File: config.mk
export PLATFORM = asap7
export DESIGN_NAME = preamble_serializer
export DESIGN_NICKNAME = d
export VERILOG_FILES = /design/src/rtl/preamble_serializer.sv
export SDC_FILE = /design/constraint.sdc
export NUM_CORES = 1
export LEC_CHECK = 0
export BUFFER_PORTS_ARGS = -buffer_cell BUFx2_ASAP7_75t_R
export CAP_MARGIN = 10
export CORE_AREA = 1.5 1.5 7.1 7.3
export CORNER = BC
export CTS_CLUSTER_DIAMETER = 5
export DETAILED_ROUTE_END_ITERATION = 16
export DIE_AREA = 0 0 8.6 8.8
export PLACE_DENSITY = 0.8
export SLEW_MARGIN = 20
export SYNTH_ARGS = -nofsm -noshare
export SYNTH_HDL_FRONTEND = slang
export SYNTH_SLANG_ARGS = --single-unit
File: constraint.sdc
# times in ps, capacitances in fF
create_clock -name clk -period 310 [get_ports clk]
set_input_delay 15.5 -clock clk [delete_from_list [all_inputs] [get_ports clk]]
set_output_delay 15.5 -clock clk [all_outputs]
set_load 10 [all_outputs]
File: src/rtl/preamble_serializer.sv
// preamble_serializer: transmit side of the serial pattern-detection link.
// Accepts parallel words over a valid/ready handshake and shifts each one
// out MSB first, one bit per clock, prefixed by a fixed sync preamble. The
// frame is followed by a fixed number of idle gap cycles.
//
// Optional build macro: PRESER_PARITY_EN
//   When defined, one even-parity bit (XOR of the payload) is appended after
//   the payload LSB, and frame_done moves to that bit.
//
// State table:
//   state   | meaning
//   --------+-----------------------------------------------------------
//   S_IDLE  | waiting for a word; in_ready high (outside reset)
//   S_PRE   | preamble bits on dout, cnt_q = preamble bits still to send
//   S_DATA  | payload bits on dout, cnt_q = payload bits still to send
//   S_PAR   | parity bit on dout (PRESER_PARITY_EN only)
//   S_GAP   | idle gap after a frame, cnt_q = gap cycles still to wait

module preamble_serializer #(
    parameter int               DATA_W     = 8,
    parameter int               PRE_W      = 4,
    parameter logic [PRE_W-1:0] PREAMBLE   = 4'b1010,
    parameter int               GAP_CYCLES = 2
) (
    input  logic              clk,
    input  logic              resetn,
    input  logic              in_valid,
    output logic              in_ready,
    input  logic [DATA_W-1:0] in_data,
    output logic              dout,
    output logic              dout_valid,
    output logic              frame_done,
    output logic              busy
);

    // One counter serves the preamble, payload and gap phases, so it must
    // hold the largest of the three lengths.
    localparam int CNT_MAX_PD = (PRE_W > DATA_W) ? PRE_W : DATA_W;
    localparam int CNT_MAX    = (CNT_MAX_PD > GAP_CYCLES) ? CNT_MAX_PD : GAP_CYCLES;
    localparam int CNT_W      = $clog2(CNT_MAX + 1);

    localparam logic [CNT_W-1:0] CNT_PRE_LOAD  = CNT_W'(PRE_W - 1);
    localparam logic [CNT_W-1:0] CNT_DATA_LOAD = CNT_W'(DATA_W - 1);
    localparam logic [CNT_W-1:0] CNT_GAP_LOAD  = CNT_W'(GAP_CYCLES - 1);
    localparam logic [CNT_W-1:0] CNT_ONE       = CNT_W'(1);

    typedef enum logic [2:0] {
        S_IDLE = 3'd0,
        S_PRE  = 3'd1,
        S_DATA = 3'd2,
`ifdef PRESER_PARITY_EN
        S_PAR  = 3'd3,
`endif
        S_GAP  = 3'd4
    } state_t;

    state_t            state_q;
    logic [CNT_W-1:0]  cnt_q;
    logic [DATA_W-1:0] shreg_q;
    logic              dout_q;
    logic              dout_valid_q;
    logic              frame_done_q;
`ifdef PRESER_PARITY_EN
    logic              par_q;
    logic              par_d;
`endif

    logic pre_bit_d;
    logic cnt_is_zero;
`ifndef PRESER_PARITY_EN
    logic cnt_is_one;
    logic last_on_pre_exit;
`endif

    assign cnt_is_zero = (cnt_q == '0);
`ifndef PRESER_PARITY_EN
    assign cnt_is_one       = (cnt_q == CNT_ONE);
    // A one-bit payload finishes on the very bit that leaves the preamble.
    assign last_on_pre_exit = (DATA_W == 1);
`endif

`ifdef PRESER_PARITY_EN
    // Parity is taken from the word as it is captured, not from the shifter.
    assign par_d = ^in_data;
`endif

    // Next preamble bit: with k bits still to send, the next one is PREAMBLE[k-1].
    always_comb begin
        pre_bit_d = 1'b0;
        for (int i = 0; i < PRE_W - 1; i++) begin
            if (cnt_q == CNT_W'(i + 1)) begin
                pre_bit_d = PREAMBLE[i];
            end
        end
    end

    // Frame sequencer with registered serial outputs.
    always_ff @(posedge clk) begin
        if (!resetn) begin
            state_q      <= S_IDLE;
            cnt_q        <= '0;
            shreg_q      <= '0;
            dout_q       <= 1'b0;
            dout_valid_q <= 1'b0;
            frame_done_q <= 1'b0;
`ifdef PRESER_PARITY_EN
            par_q        <= 1'b0;
`endif
        end else begin
            frame_done_q <= 1'b0;
            case (state_q)
                S_IDLE: begin
                    dout_q       <= 1'b0;
                    dout_valid_q <= 1'b0;
                    // in_ready is high here because resetn is high.
                    if (in_valid) begin
                        state_q      <= S_PRE;
                        shreg_q      <= in_data;
                        cnt_q        <= CNT_PRE_LOAD;
                        dout_q       <= PREAMBLE[PRE_W-1];
                        dout_valid_q <= 1'b1;
`ifdef PRESER_PARITY_EN
                        par_q        <= par_d;
`endif
                    end
                end

                S_PRE: begin
                    if (cnt_is_zero) begin
                        state_q <= S_DATA;
                        dout_q  <= shreg_q[DATA_W-1];
                        shreg_q <= shreg_q << 1;
                        cnt_q   <= CNT_DATA_LOAD;
`ifndef PRESER_PARITY_EN
                        frame_done_q <= last_on_pre_exit;
`endif
                    end else begin
                        dout_q <= pre_bit_d;
                        cnt_q  <= cnt_q - CNT_ONE;
                    end
                end

                S_DATA: begin
                    if (cnt_is_zero) begin
`ifdef PRESER_PARITY_EN
                        state_q      <= S_PAR;
                        dout_q       <= par_q;
                        frame_done_q <= 1'b1;
`else
                        state_q      <= S_GAP;
                        dout_q       <= 1'b0;
                        dout_valid_q <= 1'b0;
                        cnt_q        <= CNT_GAP_LOAD;
`endif
                    end else begin
                        dout_q  <= shreg_q[DATA_W-1];
                        shreg_q <= shreg_q << 1;
                        cnt_q   <= cnt_q - CNT_ONE;
`ifndef PRESER_PARITY_EN
                        frame_done_q <= cnt_is_one;
`endif
                    end
                end

`ifdef PRESER_PARITY_EN
                S_PAR: begin
                    state_q      <= S_GAP;
                    dout_q       <= 1'b0;
                    dout_valid_q <= 1'b0;
                    cnt_q        <= CNT_GAP_LOAD;
                end
`endif

                S_GAP: begin
                    dout_q       <= 1'b0;
                    dout_valid_q <= 1'b0;
                    if (cnt_is_zero) begin
                        state_q <= S_IDLE;
                    end else begin
                        cnt_q <= cnt_q - CNT_ONE;
                    end
                end

                default: begin
                    // Unused encodings recover to IDLE silently.
                    state_q      <= S_IDLE;
                    cnt_q        <= '0;
                    dout_q       <= 1'b0;
                    dout_valid_q <= 1'b0;
                end
            endcase
        end
    end

    assign in_ready   = (state_q == S_IDLE) & resetn;
    assign busy       = (state_q != S_IDLE);
    assign dout       = dout_q;
    assign dout_valid = dout_valid_q;
    assign frame_done = frame_done_q;

endmodule

==> results.cfg, run 1 <==
[run_status]
status = finished clean

[finish]
antenna_cells = 0
utilization_pct = 54.1
drive_gt1_share_pct = 32.8
nets = 149
syn_to_final_growth_pct = 9.14
fill_cells = 171

[setup_path]
crit_fanout = 15
cp-end-kind = flop
rrSetupSlack_ps = 81
critPathBufInv = 1
worst-path-stages = 5
critPathKind = reg -> reg
cp_top_family = compound AO/OA/AOI/OAI gates
regToRegStartpoint = state_q[0]$_SDFFE_PN0P_
worstPathArrival_ps = 255
crit_required_ps = 336
crit_chain = NAND2x1 -> INVx1 -> AO221x1 -> NAND2x1 -> OA211x2
crit_top_cell = NAND2x1
reg2regPathDepth = 5
regToRegEndpoint = shreg_q[4]$_SDFFE_PN0P_
slowest_delay_ps = 73
worstSetupStartpointType = flop
crit_path_top_delay_cell = DFFHQNx1

[timing]
fin_crit_ps = 229
worstMarginPinSlew_ps = 101
maxSlewHeadroom_pct = 68.3
setup_viol_count_final = 0
finalClockSkew_ps = 2.41
slew_violations = 0
fin_ws_ps = 80.9
hold_violations = 0
rsz0062_at_grt = false
tns_ps = 0
fmax_ghz = 4.37
fin_crit_sh_pct = 73.9

[clock_tree]
cts_tree = done
clockBufferDepth = 2
ctsHoldBuffers = 0
numCtsBuffers = 3
cts_resized = 0
postCtsSetupBuffers = 0
clock_latency_ps = 33
htreeDepth = 1
clk_pin_slew_worst_paths_ps = 23
numClockSinks = 18
clockRootBuffer = BUFx2

[floorplan]
rows = 21
die_h_um = 8.80
die_x_um = 8.60
core-area_sq_um = 31.5
io_pins = 16
die_area_sq_um = 75.7
start_util_pct = 49.6

[detailed_routing]
m4_length_um = 22
dr_total_vias = 1136
drt_first_pass_iters = 2
wl_m3_um = 120
drt_iter0_markers = 47
wl_m2_um = 98
drcViolationCount = 0
drt.antenna.violating_nets = 0
drt-total-wl_um = 255
vias_per_cell = 6.35
wire_per_inst_um = 1.42

[placed_design]
post-dp-hpwl_um = 186
io_buffers = 15
gp_congestion = 0.486
place_ws_ps = 80.0

[yosys]
syn_inst = 129
yosys.area_share.xor_xnor_pct = 2.05
synth_comb_area_leader = simple AND/OR/NAND/NOR gates
synthAdderAreaFrac_pct = 0
yosys.area_share.simple_pct = 30.5
synth-compound-area-share_pct = 22.7
avgSynthCellArea_sq_um = 0.121
ys_warn_count = 1
yosysUniqueCellTypes = 23
ys_seq_elements = 18
synth_area_sq_um = 15.6
syn_nets = 140
ys_seq_area_share_pct = 33.6

[grt]
grt_max_degree = 20
grt.total_usage_pct = 4.06
first_global_vias = 1032
grt-ovfl-total = 0
grt_pass1_wl_um = 420

[pwr]
peakVddDrop_mv = 7.26
p_leak_nw = 10.1
p_per_area_mw_per_mm2 = 17300

[flow_run]
drv_cap = 0

[min_path]
hold_depth = 2
hold_start = resetn
hp-class = in -> reg
min_to = state_q[1]$_SDFFE_PN0P_
==> worst register-to-register path: stages (launching register included) <==
cell and delay, ps:
DFFHQNx1 73, NAND2x1 34, INVx1 18, AO221x1 56
NAND2x1 19, OA211x2 22
==> kinds of logic (layout without fill, tap and decap cells) <==
kind of cell	Yosys count	after routing
xor gates and xnor gates	2	2
buffers and inverters	23	31
AOI/OAI and AO/OA	34	34
and+or+nand+nor	52	52
DFF	18	18
==> routing by layer <==
metal	share of wire, %	up-vias	track usage [%]
M6	0	0	0
M7	0	-	0
M4	8.6	14	1.37
M3	47	80	7.72
M2	38	584	8.93
M5	5.5	0	1.76
M1	-	458	-
==> where the power goes <==
| group | switching [mW] | internal (mW) |
|---|---|---|
| Clock | 0.0277 | 0.0209 |
| Combinational | 0.0611 | 0.0553 |
| Sequential | 0.0191 | 0.110 |
==> area by class of cell <==
class	instances	area, sq um	share of cell area, %
multi-input cells	88	8.65	50.6
repair buffers	15	1.09	6.40
flip-flops and latches	18	5.25	30.7
clock buffers	4	0.335	1.96
inverters	12	0.525	3.07
well taps	42	1.22	7.17
==> layout by cell type (no fill, tap or decap) <==
master,n
BUFx2,18
AO221x1,1
AND4x1,6
OR3x1,2
NAND2x1,14
AND3x1,8
XOR2x2,1
AOI21x1,1
BUFx4f,1
DFFHQNx1,18
AND2x2,3
OA21x2,4
AO21x1,14
OR2x2,4
NOR2x1,12
AND5x1,2
INVx1,12
NAND3x1,1
OAI22x1,1
OA211x2,13
XNOR2x2,1
==> worst max-delay path by stage <==
stage | start | end | slack [ps]
CTS | state_q[0]$_SDFFE_PN0P_ | shreg_q[4]$_SDFFE_PN0P_ | 83
global placement | state_q[0]$_SDFFE_PN0P_ | shreg_q[5]$_SDFFE_PN0P_ | 85
global route | state_q[0]$_SDFFE_PN0P_ | shreg_q[4]$_SDFFE_PN0P_ | 71
floorplan | state_q[2]$_SDFFE_PN0P_ | cnt_q[2]$_SDFFE_PN0P_ | 106
detailed placement | state_q[0]$_SDFFE_PN0P_ | shreg_q[4]$_SDFFE_PN0P_ | 80
finish | state_q[0]$_SDFFE_PN0P_ | shreg_q[4]$_SDFFE_PN0P_ | 81
==> metrics by stage <==
step,hold WS [ps],total power [mW],instances,instance area [sq um]
4_1_cts,9.61,0.295,179,17.1
6_report,10.7,0.295,179,17.1
3_3_place_gp,47.7,0.247,175,16.7
5_1_grt,11.3,0.303,179,17.1
3_5_place_dp,47.8,0.249,175,16.7
2_1_floorplan,20.3,0.253,129,15.6
==> state kept, by name, indices dropped and copies added, names as in the netlist <==
signal	cells
shreg_q	8
cnt_q	4
state_q	3
dout	1
dout_valid	1
frame_done	1
==> Yosys cell counts <==
library cell | number | area, sq um
AND2x2 | 3 | 0.262
AND3x1 | 8 | 0.700
AND4x1 | 6 | 0.612
AND5x1 | 2 | 0.233
AO21x1 | 14 | 1.22
AO221x1 | 1 | 0.146
AOI21x1 | 1 | 0.117
BUFx12f | 1 | 0.262
BUFx2 | 6 | 0.437
BUFx3 | 1 | 0.0875
BUFx6f | 3 | 0.437
DFFHQNx1 | 18 | 5.25
INVx1 | 12 | 0.525
NAND2x1 | 14 | 1.22
NAND3x1 | 1 | 0.160
NOR2x1 | 12 | 1.05
OA211x2 | 13 | 1.52
OA21x2 | 4 | 0.408
OAI22x1 | 1 | 0.146
OR2x2 | 4 | 0.350
OR3x1 | 2 | 0.175
XNOR2x2 | 1 | 0.160
XOR2x2 | 1 | 0.160
Power figures use the tool's default switching activity.
==> run 2, diff against run 1 <==
==> constraint.sdc (replaced) <==
# times in ps, capacitances in fF
create_clock -name clk -period 230 [get_ports clk]
set_input_delay 11.5 -clock clk [delete_from_list [all_inputs] [get_ports clk]]
set_output_delay 11.5 -clock clk [all_outputs]
set_load 10 [all_outputs]
==> results.cfg, run 2 (same netlist as run 1, synthesis figures left out) <==
[run_status]
status = finished clean

[clock_tree]
clockRootBuffer = BUFx2
htreeDepth = 1
postCtsSetupBuffers = 0
cts_tree = done
ctsHoldBuffers = 0
cts_resized = 0
clock_latency_ps = 34
numClockSinks = 18
clockBufferDepth = 2
clk_pin_slew_worst_paths_ps = 25
numCtsBuffers = 3

[detailed_routing]
drt_first_pass_iters = 3
drt_iter0_markers = 41
dr_total_vias = 1135
drt-total-wl_um = 265
drcViolationCount = 0
drt.antenna.violating_nets = 0
vias_per_cell = 6.17
wire_per_inst_um = 1.44

[floorplan]
die_h_um = 8.80
io_pins = 16
die_x_um = 8.60
start_util_pct = 49.6
rows = 21
core-area_sq_um = 31.5
die_area_sq_um = 75.7

[timing]
worstMarginPinSlew_ps = 88.4
fmax_ghz = 5.00
rsz0062_at_grt = false
fin_crit_sh_pct = 86.9
slew_violations = 0
hold_violations = 0
finalClockSkew_ps = 3.24
fin_crit_ps = 200
whs_ps = 6.32
tns_ps = 0
setup_viol_count_final = 0
maxSlewHeadroom_pct = 72.4

[min_path]
hold_start = in_valid
hold_depth = 3
min_to = state_q[0]$_SDFFE_PN0P_
hp-class = in -> reg

[finish]
fill_cells = 169
antenna_cells = 0
ff_latch_area_sq_um = 5.25
largest_register_ffs = 8
final_cell_mix = BUFx2, DFFHQNx1, NAND2x1, AO21x1, OA211x2
top_regs = shreg_q: 8 flops, cnt_q: 4 flops, state_q: 3 flops
largest-register = shreg_q
drive_gt1_share_pct = 35.2
multiInputGateArea_sq_um = 8.65
final_cells = 184
syn_to_final_growth_pct = 11.9
nets = 154

[setup_path]
slowest_delay_ps = 65
cp-end-kind = flop
crit_path_top_delay_cell = DFFHQNx1
critPathBufInv = 2
crit_chain = NAND2x1 -> INVx1 -> AO221x1 -> BUFx3 -> NAND2x1 -> OA211x2
worstPathArrival_ps = 226
regToRegStartpoint = state_q[0]$_SDFFE_PN0P_
crit_required_ps = 257
crit_fanout = 15
rrSetupSlack_ps = 30
worstSetupStartpointType = flop
cp_top_family = flip-flops
critPathKind = reg -> reg
crit_top_cell = NAND2x1
regToRegEndpoint = shreg_q[6]$_SDFFE_PN0P_
reg2regPathDepth = 6
crit_start = state_q[0]$_SDFFE_PN0P_

[grt]
grt_pass1_wl_um = 443
grt.total_usage_pct = 4.31
grt_max_degree = 20
grt-ovfl-total = 0
first_global_vias = 1054

[pwr]
p_per_area_mw_per_mm2 = 23200
seq_power_share_pct = 42.2
p_leak_nw = 10.6
peakVddDrop_mv = 10.5
swShare_pct = 36.8
clock_power_share_pct = 16.6
power_mw = 0.406
combPwrFrac_pct = 41.2
p_sw_mw = 0.150
intPower_mw = 0.257

[placed_design]
post-dp-hpwl_um = 199
gp_congestion = 0.482
io_buffers = 15
placedCellCount = 180

[flow_run]
drv_cap = 0
run 2: cell count changes in the layout (fill, tap and decap cells not counted), sizes merged:
cell,before,now
BUF,19,24
run 2: metal layers:
| metal | track usage [%] | wire length, um | vias to the layer above |
|---|---|---|---|
| M7 | 0 | 0 | - |
| M6 | 0 | 0 | 0 |
| M5 | 1.87 | 15 | 0 |
| M4 | 1.43 | 19 | 14 |
| M3 | 8.13 | 124 | 58 |
| M2 | 9.60 | 105 | 595 |
| M1 | - | - | 468 |
run 2: worst min-delay path: cells and delay by family:
kind / cells / cell delay (ps)
compound gates: 1 / 15
buf+inv: 1 / 14
simple gates: 1 / 12
run 2: metrics by stage:
step,utilization (%),cell area (sq um),setup slack [ps]
after floorplan,-,15.6,26.2
after global placement,54.5,17.2,30.4
after detailed placement,54.5,17.2,27.6
after CTS,55.5,17.5,31.6
after global routing,55.5,17.5,24.0
final,55.5,17.5,30.1
run 2: final cells by class:
| class | count | share of cell area (%) |
|---|---|---|
| multi-input cells | 88 | 49.4 |
| flip-flops and latches | 18 | 30.0 |
| repair buffers | 20 | 8.74 |
| well taps | 42 | 6.99 |
| inverters | 12 | 3.00 |
| clock buffers | 4 | 1.92 |
run 2: worst max-delay path by stage:
stage	to	slack [ps]	cells past startpoint
finish	shreg_q[6]$_SDFFE_PN0P_	30	6
global route	shreg_q[6]$_SDFFE_PN0P_	24	5
CTS	shreg_q[7]$_SDFFE_PN0P_	32	5
detailed placement	shreg_q[7]$_SDFFE_PN0P_	28	5
global placement	shreg_q[7]$_SDFFE_PN0P_	30	5
floorplan	cnt_q[2]$_SDFFE_PN0P_	26	6
run 2: power groups by stage:
| stage | logic (mW) | clock network [mW] | registers [mW] |
|---|---|---|---|
| floorplan | 0.172 | 0 | 0.169 |
| global placement | 0.164 | 0 | 0.176 |
| detailed placement | 0.166 | 0 | 0.176 |
| CTS | 0.167 | 0.0677 | 0.172 |
| global route | 0.174 | 0.0702 | 0.173 |
| finish | 0.167 | 0.0675 | 0.171 |
